==> config.mk <==
export PLATFORM = asap7
export DESIGN_NAME = muldiv_seq
export DESIGN_NICKNAME = d
export VERILOG_FILES = /design/src/rtl/muldiv_seq.sv
export SDC_FILE = /design/constraint.sdc
export NUM_CORES = 1
export LEC_CHECK = 0
export ABC_CLOCK_PERIOD_IN_PS = 880
export CAP_MARGIN = 20
export CORE_ASPECT_RATIO = 1.4
export CORE_MARGIN = 2
export CORE_UTILIZATION = 45
export CORNER = TC
export DETAILED_ROUTE_END_ITERATION = 10
export DONT_BUFFER_PORTS = 1
export PLACE_DENSITY_LB_ADDON = 0.05
export SYNTH_ARGS = -nofsm -noshare
export SYNTH_HDL_FRONTEND = slang
export SYNTH_SLANG_ARGS = --single-unit
==> constraint.sdc <==
# times in ps, capacitances in fF
create_clock -name clk -period 880 [get_ports clk]
set_input_delay 88 -clock clk [delete_from_list [all_inputs] [get_ports clk]]
set_output_delay 88 -clock clk [all_outputs]
set_load 1 [all_outputs]
==> src/rtl/muldiv_seq.sv <==
// Sequential 32-bit multiply/divide unit with HI/LO result registers.
// Multiplies by shift-add and divides by restoring shift-subtract, one bit per cycle.
module muldiv_seq (
  input  logic        clk,
  input  logic        rst,
  input  logic        start,
  input  logic [2:0]  op,
  input  logic [31:0] X,
  input  logic [31:0] Y,
  output logic        busy,
  output logic        done,
  output logic        div_zero,
  output logic [31:0] HI,
  output logic [31:0] LO
);

  localparam int unsigned W  = 32;
  localparam int unsigned CW = 5;

  localparam logic [2:0] OP_MULTU = 3'd0;
  localparam logic [2:0] OP_MULT  = 3'd1;
  localparam logic [2:0] OP_DIVU  = 3'd2;
  localparam logic [2:0] OP_DIV   = 3'd3;
  localparam logic [2:0] OP_MTHI  = 3'd4;
  localparam logic [2:0] OP_MTLO  = 3'd5;

  typedef enum logic [1:0] {S_IDLE, S_MUL, S_DIV, S_FIN} state_t;

  state_t        state;
  logic [CW-1:0] cnt;
  logic          is_div;
  logic          neg_lo;
  logic          neg_hi;
  logic [W-1:0]  mag_b;
  logic [W-1:0]  acc;
  logic [W-1:0]  shr;

  logic [W-1:0]   abs_x;
  logic [W-1:0]   abs_y;
  logic [W:0]     mul_sum;
  logic           div_ge;
  logic [W-1:0]   div_rem;
  logic [2*W-1:0] prod_fix;

  assign busy = (state != S_IDLE);

  // Operand magnitudes and one iteration step of each datapath
  always_comb begin
    abs_x    = (op[0] && X[W-1]) ? W'(-X) : X;
    abs_y    = (op[0] && Y[W-1]) ? W'(-Y) : Y;
    mul_sum  = {1'b0, acc} + (shr[0] ? {1'b0, mag_b} : (W+1)'(0));
    div_ge   = ({acc, shr[W-1]} >= {1'b0, mag_b});
    div_rem  = W'({acc[W-2:0], shr[W-1]} - mag_b);
    prod_fix = neg_lo ? (2*W)'(-{acc, shr}) : {acc, shr};
  end

  always_ff @(posedge clk) begin
    if (rst) begin
      state    <= S_IDLE;
      cnt      <= '0;
      is_div   <= 1'b0;
      neg_lo   <= 1'b0;
      neg_hi   <= 1'b0;
      mag_b    <= '0;
      acc      <= '0;
      shr      <= '0;
      done     <= 1'b0;
      div_zero <= 1'b0;
      HI       <= '0;
      LO       <= '0;
    end else begin
      done     <= 1'b0;
      div_zero <= 1'b0;
      case (state)
        S_IDLE: begin
          if (start) begin
            case (op)
              OP_MULTU, OP_MULT: begin
                state  <= S_MUL;
                cnt    <= '0;
                is_div <= 1'b0;
                neg_lo <= op[0] & (X[W-1] ^ Y[W-1]);
                neg_hi <= 1'b0;
                mag_b  <= abs_x;
                shr    <= abs_y;
                acc    <= '0;
              end
              OP_DIVU, OP_DIV: begin
                if (Y == '0) begin
                  done     <= 1'b1;
                  div_zero <= 1'b1;
                end else begin
                  state  <= S_DIV;
                  cnt    <= '0;
                  is_div <= 1'b1;
                  neg_lo <= op[0] & (X[W-1] ^ Y[W-1]);
                  neg_hi <= op[0] & X[W-1];
                  mag_b  <= abs_y;
                  shr    <= abs_x;
                  acc    <= '0;
                end
              end
              OP_MTHI: begin
                HI   <= X;
                done <= 1'b1;
              end
              OP_MTLO: begin
                LO   <= X;
                done <= 1'b1;
              end
              default: ;
            endcase
          end
        end
        // {acc,shr} is the partial product shifted right; shr holds remaining multiplier bits
        S_MUL: begin
          acc <= mul_sum[W:1];
          shr <= {mul_sum[0], shr[W-1:1]};
          cnt <= cnt + CW'(1);
          if (cnt == CW'(W-1)) state <= S_FIN;
        end
        // acc is the partial remainder; dividend bits shift out of shr as quotient bits shift in
        S_DIV: begin
          if (div_ge) begin
            acc <= div_rem;
            shr <= {shr[W-2:0], 1'b1};
          end else begin
            acc <= {acc[W-2:0], shr[W-1]};
            shr <= {shr[W-2:0], 1'b0};
          end
          cnt <= cnt + CW'(1);
          if (cnt == CW'(W-1)) state <= S_FIN;
        end
        S_FIN: begin
          if (is_div) begin
            LO <= neg_lo ? W'(-shr) : shr;
            HI <= neg_hi ? W'(-acc) : acc;
          end else begin
            {HI, LO} <= prod_fix;
          end
          done  <= 1'b1;
          state <= S_IDLE;
        end
        default: state <= S_IDLE;
      endcase
    end
  end

endmodule

==> results of run 1 <==
[critical path, stage by stage (launching register included)]
cell      delay (ps)
DFFHQNx3         123
BUFx6f            57
OR2x2             57
XNOR2x2           40
AO32x1            32
AO21x1            37
AO21x1            41
AO21x1            46
AO221x1           42
XOR2x2            35
AND2x2            20
OA31x2            28
[stage by stage]
step	hold slack, ps	area (µm²)	cells
6_report	10.9	285	2451
4_1_cts	3.88	285	2451
2_1_floorplan	68.0	285	2402
5_1_grt	5.12	285	2451
3_5_place_dp	71.0	277	2419
3_3_place_gp	69.7	277	2419
[cells by family (layout without fill, tap and decap cells)]
kind of cell / after synthesis / in the layout / synth area share, %
AO/OA/AOI/OAI: 787 / 787 / 33.4
flip-flops: 172 / 172 / 17.6
AND/OR/NAND/NOR: 775 / 775 / 25.0
adder cells (fa/ha/maj): 28 / 28 / 1.34
buffers and inverters: 386 / 217 / 8.35
XOR/XNOR: 254 / 254 / 14.3
[flip-flops by register name (all words and copies together), names as in the netlist]
register  count
neg_lo        1
cnt           5
HI           32
shr          32
mag_b        32
acc          32
LO           32
state         2
neg_hi        1
is_div        1
done          1
div_zero      1
[layer usage]
layer	global-route usage, %	wire, µm
M2	24.2	3130
M3	30.5	5340
M5	4.09	445
M7	0	0
M6	0	0
M4	2.69	671
[path summary, 6_finish.rpt]
check                    endpoint                 from  cells after the start
min           shr[9]$_SDFFE_PP0P_                  rst                      1
max          acc[28]$_SDFFE_PP0P_  shr[0]$_SDFFE_PP0P_                     11
max reg2reg  acc[28]$_SDFFE_PP0P_  shr[0]$_SDFFE_PP0P_                     11
min reg2reg   cnt[2]$_SDFFE_PP0P_  cnt[2]$_SDFFE_PP0P_                      2
[power by group]
part	leakage, nW	internal (W)	total, W	switching (W)
combinational	200	0.000254	0.000502	0.000248
sequential	38.4	0.000261	0.000317	0.0000560
clock	12.4	0.000178	0.000295	0.000117
total	250	0.000693	0.00111	0.000422
[cells in the final DEF (no fill, tap or decap), types with 8 or more instances in the layout]
master	synthesis	routed
XNOR2x2	228	228
OA211x2	163	163
BUFx3	5	21
AO32x1	37	37
OR5x1	24	24
AO221x1	21	21
AOI21x1	23	23
AO31x2	8	8
INVx1	161	160
OR3x1	125	125
OR4x1	42	42
AO22x1	12	12
NOR2x1	71	71
AND4x1	47	47
OA21x2	159	159
OAI22x1	11	11
OA31x2	8	8
AND5x1	21	21
OA22x2	20	20
OR2x2	80	80
OAI21x1	43	43
XOR2x2	26	26
AND3x1	78	78
BUFx16f	0	16
AO21x1	163	163
AND2x2	139	139
AOI211x1	98	98
DFFHQNx1	172	171
MAJx2	26	26
NAND2x1	139	139
[cell type report]
| class | instances | share of cell area, % |
|---|---|---|
| clock buffers | 23 | 2.48 |
| clock inverters | 9 | 0.486 |
| inverters | 161 | 2.48 |
| multi-input cells | 1844 | 73.9 |
| flip-flops and latches | 172 | 17.6 |
| well taps | 218 | 2.23 |
| repair buffers | 24 | 0.798 |
==> flow_summary.json, run 1 <==
{
  "r2r_setup_slack_ps": 220,
  "synth_top_area_cell": "DFFHQNx1",
  "cts.htree.levels": 4,
  "multiInputGateArea_um2": 211,
  "timing.fmax_mhz": 1520,
  "synth_warnings": 1,
  "numCtsBuffers": 17,
  "drt_iter0_markers": 602,
  "synth.distinct_cells": 43,
  "die_area_um2": 852,
  "clock_skew_ps": 8.02,
  "firstDrtPassIters": 4,
  "regArea_um2": 50.2,
  "ir_worst_vdd_mv": 2.13,
  "cts.reportedPaths.clkPinSlew_ps": 17,
  "postCtsResizedCells": 0,
  "power_leakage_nw": 250,
  "cts_tree": "done",
  "slew_headroom_pct": 17.5,
  "n_fill_cell": 3290,
  "power_w": 0.00111,
  "wirelength_um": 9590,
  "ioPinCount": 137,
  "crit_type": "flop to flop",
  "powerDensity_mw_per_mm2": 3910,
  "syn-cell-area_um2": 285,
  "hpwl_um": 7300,
  "ant_nets": 0,
  "ys_ff_latch": 172,
  "end_kind": "flop",
  "clock_sinks": 172,
  "post-route-util_pct": 45.7,
  "io_buffers": 0,
  "die_w_um": 25.3,
  "synth.area.top_cells": "DFFHQNx1, XNOR2x2, OA211x2, AOI211x1, OA21x2",
  "setup_ws_ps": 220,
  "path_max_fanout": 73,
  "rsz0062_at_grt": "no",
  "synth_top_area_share_pct": 17.6,
  "async_flop_share_pct": 0,
  "ctsHoldBuffers": 0,
  "viasPerCell": 9.45,
  "fin_nets": 2292,
  "drive_gt1_share_pct": 41.6,
  "core-area_um2": 623,
  "grt_first_pass_wirelength_um": 13400,
  "syn_area_per_cell_um2": 0.118,
  "critPathLaunchType": "flop",
  "synth_common_cells": "XNOR2x2, BUFx2, DFFHQNx1, AO21x1, OA211x2",
  "yosys_most_used_dff": "DFFHQNx1",
  "timing.final.crit_period_ps": 660,
  "postCtsSetupRepairBufs": 0,
  "vias": 23200,
  "clockBufferDepth": 2,
  "min_period_over_period_pct": 75.0,
  "synthCells": 2402,
  "dieHeight_um": 33.8,
  "grt_pass1_vias": 20100,
  "grt_max_degree": 112,
  "setup_tns_ps": 0,
  "hold_viol": 0,
  "gp_congestion": 0.607,
  "yosysMostFrequentCell": "XNOR2x2",
  "hold_class": "input port to flop",
  "required_ps": 947,
  "clk_latency_ps": 84,
  "drc": 0,
  "synthToLayoutAreaGrowth_pct": 0.144,
  "ys_seq_area_share_pct": 17.6,
  "maxCapViolCount": 0,
  "antennaDiodeCount": 0,
  "cts_root_buf": "BUFx8",
  "overflow": 0,
  "status": "completed",
  "wl_per_cell_um": 3.91,
  "place_ws_ps": 251,
  "grtUsageTotal_pct": 12.9,
  "drv_slew": 0,
  "setup_viol": 0,
  "synth_fp_nets": 2474,
  "tightest_slew_ps": 264,
  "crit_arrival_ps": 726,
  "initial_core_util_pct": 45.7,
  "num_rows": 109
}
No activity file was read; power rests on OpenSTA's default activity.
==> run 2, diff against run 1 <==
--- a/config.mk
+++ b/config.mk
@@ -5,7 +5,7 @@
 export SDC_FILE = /design/constraint.sdc
 export NUM_CORES = 1
 export LEC_CHECK = 0
-export ABC_CLOCK_PERIOD_IN_PS = 880
+export ABC_CLOCK_PERIOD_IN_PS = 672
 export CAP_MARGIN = 20
 export CORE_ASPECT_RATIO = 1.4
 export CORE_MARGIN = 2
==> constraint.sdc (replaced) <==
# times in ps, capacitances in fF
create_clock -name clk -period 672 [get_ports clk]
set_input_delay 67.2 -clock clk [delete_from_list [all_inputs] [get_ports clk]]
set_output_delay 67.2 -clock clk [all_outputs]
set_load 1 [all_outputs]
==> flow_summary.json, run 2 (synthesis results as in run 1) <==
{
  "fin_nets": 2345,
  "fin_area_um2": 289,
  "end_kind": "flop",
  "final_cell_mix": "XNOR2x2, DFFHQNx1, AO21x1, OA211x2, INVx1",
  "clock_skew_ps": 8.15,
  "critPathLaunchType": "flop",
  "grt_first_pass_wirelength_um": 13400,
  "placed_area_um2": 280,
  "status": "completed",
  "timing.fmax_mhz": 1720,
  "die_area_um2": 852,
  "core-area_um2": 623,
  "firstDrtPassIters": 5,
  "ioPinCount": 137,
  "timing.final.crit_period_ps": 581,
  "clockBufferDepth": 2,
  "grt_max_degree": 81,
  "setup_viol": 0,
  "required_ps": 735,
  "hpwl_um": 7370,
  "maxCapViolCount": 0,
  "hold_viol": 0,
  "post-route-util_pct": 46.4,
  "num_rows": 109,
  "crit_arrival_ps": 644,
  "rsz0062_at_grt": "no",
  "hold_class": "input port to flop",
  "drive_gt1_share_pct": 43.0,
  "setup_tns_ps": 0,
  "gp_congestion": 0.614,
  "crit_family": "simple AND/OR/NAND/NOR gates",
  "slowest_stage": "AND5x1",
  "drc": 0,
  "powerDensity_mw_per_mm2": 4990,
  "postCtsSetupRepairBufs": 0,
  "crit_chain": "BUFx3, AND5x1, AND5x1, AND3x1, AND4x1, OR3x1, AND2x2, OA21x2, OA21x2, XNOR2x2, AOI211x1",
  "overflow": 0,
  "wirelength_um": 9640,
  "ir_worst_vdd_mv": 2.47,
  "drv_slew": 0,
  "clock_sinks": 172,
  "path_max_fanout": 34,
  "numCtsBuffers": 17,
  "grtUsageTotal_pct": 12.9,
  "cts.htree.levels": 4,
  "tightest_slew_ps": 227,
  "dieHeight_um": 33.8,
  "die_w_um": 25.3,
  "final_common_cell": "XNOR2x2",
  "slew_headroom_pct": 29.1,
  "grt_pass1_vias": 20100,
  "cts_root_buf": "BUFx8",
  "clk_latency_ps": 86,
  "cts.reportedPaths.clkPinSlew_ps": 17,
  "vias": 23500,
  "io_buffers": 0,
  "cpPeakStageDelay_ps": 74,
  "wl_per_cell_um": 3.85,
  "synthToLayoutAreaGrowth_pct": 1.63,
  "min_period_over_period_pct": 86.5,
  "initial_core_util_pct": 45.7,
  "drt_iter0_markers": 756,
  "cts_tree": "done",
  "critPathBufInv": 1,
  "viasPerCell": 9.39,
  "power_leakage_nw": 257,
  "crit_type": "flop to flop",
  "antennaDiodeCount": 0,
  "ant_nets": 0
}
run 2: cell types whose count changed in the layout (fill, tap and decap cells not counted):
cell	delta
INVx8	-1
CKINVDCx5p33	-1
BUFx4f	-1
BUFx10	+1
BUFx3	+34
CKINVDCx6p67	+2
BUFx6f	+2
INVx5	+3
INVx6	-1
BUFx24	-2
BUFx8	+1
BUFx2	+16
run 2: tightest hold or removal path: stages:
cell      delay (ps)
NAND2x1            8
OA211x2           23
AOI211x1          10
run 2: layout make-up:
type	instances	area, µm²
fillers	3292	334
inverters	161	7.06
flip-flops and latches	172	50.2
clock inverters	11	1.81
well taps	218	6.36
multi-input cells	1844	211
clock buffers	21	6.14
repair buffers	77	7.01
run 2: through the flow:
stage                     cells  hold WS (ps)  total power [W]  setup slack (ps)
after floorplan            2402          68.0         0.000995              57.1
after global placement     2456          70.2          0.00108               106
after detailed placement   2456          71.3          0.00108              99.7
after CTS                  2504        0.0356          0.00144               108
after global routing       2504          6.45          0.00148              82.9
final                      2504          9.76          0.00144              91.0
run 2: path summary, 6_finish.rpt:
kind | start | endpoint | slack (ps) | depth (start not counted)
worst max register to register | shr[0]$_SDFFE_PP0P_ | HI[31]$_SDFFE_PP0P_ | 91 | 11
worst min-delay path | X[24] | LO[24]$_SDFFE_PP0P_ | 10 | 3
worst min register to register | cnt[4]$_SDFFE_PP0P_ | state[1]$_SDFFE_PP0P_ | 70 | 2
worst max-delay path | shr[0]$_SDFFE_PP0P_ | HI[31]$_SDFFE_PP0P_ | 91 | 11
run 2: metal layers:
metal,vias to the layer above,global-route usage [%],wire length [µm]
M6,0,0,0
M3,1459,30.6,5370
M1,8387,-,-
M2,13400,24.6,3140
M7,-,0,0
M5,0,3.89,431
M4,233,2.74,701
run 2: power by group:
| part | switching, W | internal, W | leakage (nW) |
|---|---|---|---|
| Sequential | 0.0000535 | 0.000342 | 38.4 |
| Clock | 0.000154 | 0.000204 | 11.1 |
| Combinational | 0.000350 | 0.000340 | 207 |
run 2: repair_timing:
| item | 4_1_cts | 5_1_grt |
|---|---|---|
| endpoints found under the setup margin | 0 | 0 |
| hold buffers | 16 | 0 |
| hold endpoints to repair | 80 | 0 |
==> run 3, diff against run 2 <==
--- a/config.mk
+++ b/config.mk
@@ -13,7 +13,8 @@
 export CORNER = TC
 export DETAILED_ROUTE_END_ITERATION = 10
 export DONT_BUFFER_PORTS = 1
-export PLACE_DENSITY_LB_ADDON = 0.05
+export PLACE_DENSITY = 0.67
+export RECOVER_POWER = 25
 export SYNTH_ARGS = -nofsm -noshare
 export SYNTH_HDL_FRONTEND = slang
 export SYNTH_SLANG_ARGS = --single-unit
==> flow_summary.json, run 3 (synthesis results as in run 1) <==
{
  "firstDrtPassIters": 4,
  "crit_arrival_ps": 617,
  "timing.final.crit_period_ps": 559,
  "wl_per_cell_um": 3.49,
  "drt_iter0_markers": 685,
  "tightest_slew_ps": 303,
  "timing.fmax_mhz": 1790,
  "final_common_cell": "XNOR2x2",
  "grtUsageTotal_pct": 11.5,
  "clockBufferDepth": 2,
  "io_buffers": 0,
  "swShare_pct": 38.1,
  "vias": 23400,
  "hpwl_um": 6520,
  "grt_pass1_vias": 20100,
  "core-area_um2": 623,
  "powerDensity_mw_per_mm2": 5000,
  "fin_area_um2": 287,
  "clock_sinks": 172,
  "grt_max_degree": 68,
  "required_ps": 731,
  "cts.htree.levels": 4,
  "n_fill_cell": 3147,
  "numCtsBuffers": 17,
  "synthToLayoutAreaGrowth_pct": 0.789,
  "final_cell_mix": "XNOR2x2, DFFHQNx1, AO21x1, OA211x2, INVx1",
  "setup_tns_ps": 0,
  "clk_latency_ps": 83,
  "gp_congestion": 0.613,
  "fin_nets": 2312,
  "clock_skew_ps": 8.19,
  "switchingPower_w": 0.000547,
  "wirelength_um": 8620,
  "drv_slew": 0,
  "hold_class": "input port to flop",
  "intPower_w": 0.000887,
  "slew_headroom_pct": 5.46,
  "status": "completed",
  "hold_viol": 0,
  "cts_root_buf": "BUFx8",
  "end_kind": "flop",
  "cts.reportedPaths.clkPinSlew_ps": 20,
  "setup_viol": 0,
  "rsz0062_at_grt": "no",
  "die_w_um": 25.3,
  "critPathLaunchType": "flop",
  "dieHeight_um": 33.8,
  "path_max_fanout": 66,
  "grt_first_pass_wirelength_um": 12300,
  "ir_worst_vdd_mv": 2.92,
  "crit_type": "flop to flop",
  "antennaDiodeCount": 0,
  "num_rows": 109,
  "drc": 0,
  "initial_core_util_pct": 45.7,
  "maxCapViolCount": 0,
  "placed_area_um2": 278,
  "die_area_um2": 852,
  "overflow": 0,
  "ioPinCount": 137,
  "cts_tree": "done",
  "viasPerCell": 9.47,
  "ant_nets": 0,
  "ctsHoldBuffers": 6,
  "power_leakage_nw": 253,
  "min_period_over_period_pct": 83.1,
  "p_comb_share_pct": 46.3,
  "pwr-share-clk_pct": 25.6,
  "drive_gt1_share_pct": 42.1,
  "postCtsSetupRepairBufs": 0,
  "p_seq_share_pct": 28.1
}
## run 3: changes by cell type in the layout (fill, tap and decap cells not counted)
cell / previous run / this run
CKINVDCx5p33: 1 / 2
BUFx2: 16 / 5
INVx5: 3 / 1
INVx8: 1 / 2
BUFx3: 55 / 33
CKINVDCx8: 0 / 1
CKINVDCx6p67: 2 / 1
INVx6: 1 / 3
INVx3: 3 / 1
## run 3: cell type report
class | instances | area, µm² | share of cell area, %
multi-input cells | 1844 | 211 | 73.4
flip-flops and latches | 172 | 50.2 | 17.5
inverters | 161 | 7.06 | 2.46
well taps | 218 | 6.36 | 2.22
clock buffers | 21 | 6.27 | 2.19
repair buffers | 44 | 4.16 | 1.45
clock inverters | 11 | 2.13 | 0.742
## run 3: metal layers
| metal | up-vias | GRT usage [%] | wire, µm |
|---|---|---|---|
| M2 | 13100 | 22.3 | 2690 |
| M1 | 8321 | - | - |
| M6 | 0 | 0 | 0 |
| M4 | 233 | 2.47 | 786 |
| M5 | 2 | 3.95 | 438 |
| M7 | - | 0 | 0 |
| M3 | 1738 | 26.6 | 4710 |
## run 3: critical path, stage by stage, from the launching register on
cell      delay [ps]
DFFHQNx3          72
BUFx6f            41
AND5x1            67
AND5x1            71
AND3x1            58
AND4x1            36
OR3x1             45
AND2x2            34
OA21x2            26
OA21x2            24
XNOR2x2           35
AOI211x1          16
## run 3: path summary, 6_finish.rpt
check,slack [ps],to,depth (start not counted),from
max,114,HI[31]$_SDFFE_PP0P_,11,shr[0]$_SDFFE_PP0P_
min,9,LO[14]$_SDFFE_PP0P_,3,X[14]
max reg2reg,114,HI[31]$_SDFFE_PP0P_,11,shr[0]$_SDFFE_PP0P_
min reg2reg,72,cnt[2]$_SDFFE_PP0P_,2,cnt[2]$_SDFFE_PP0P_
## run 3: power by group through the flow
stage	clock network (W)	logic, W	registers [W]
3_5_place_dp	0	0.000648	0.000412
6_report	0.000366	0.000664	0.000403
2_1_floorplan	0	0.000626	0.000369
4_1_cts	0.000365	0.000656	0.000403
3_3_place_gp	0	0.000645	0.000411
5_1_grt	0.000375	0.000682	0.000405
## run 3: stage by stage
step                worst slack, ps  util [%]  cells  total power [W]  hold WS (ps)
floorplan                      57.1         -   2402         0.000995          68.0
global placement                101      44.6   2433          0.00106          69.8
detailed placement             96.2      44.6   2433          0.00106          71.2
CTS                             118      46.0   2471          0.00142         0.571
global route                    104      46.0   2471          0.00146         0.522
finish                          114      46.0   2471          0.00143          8.56
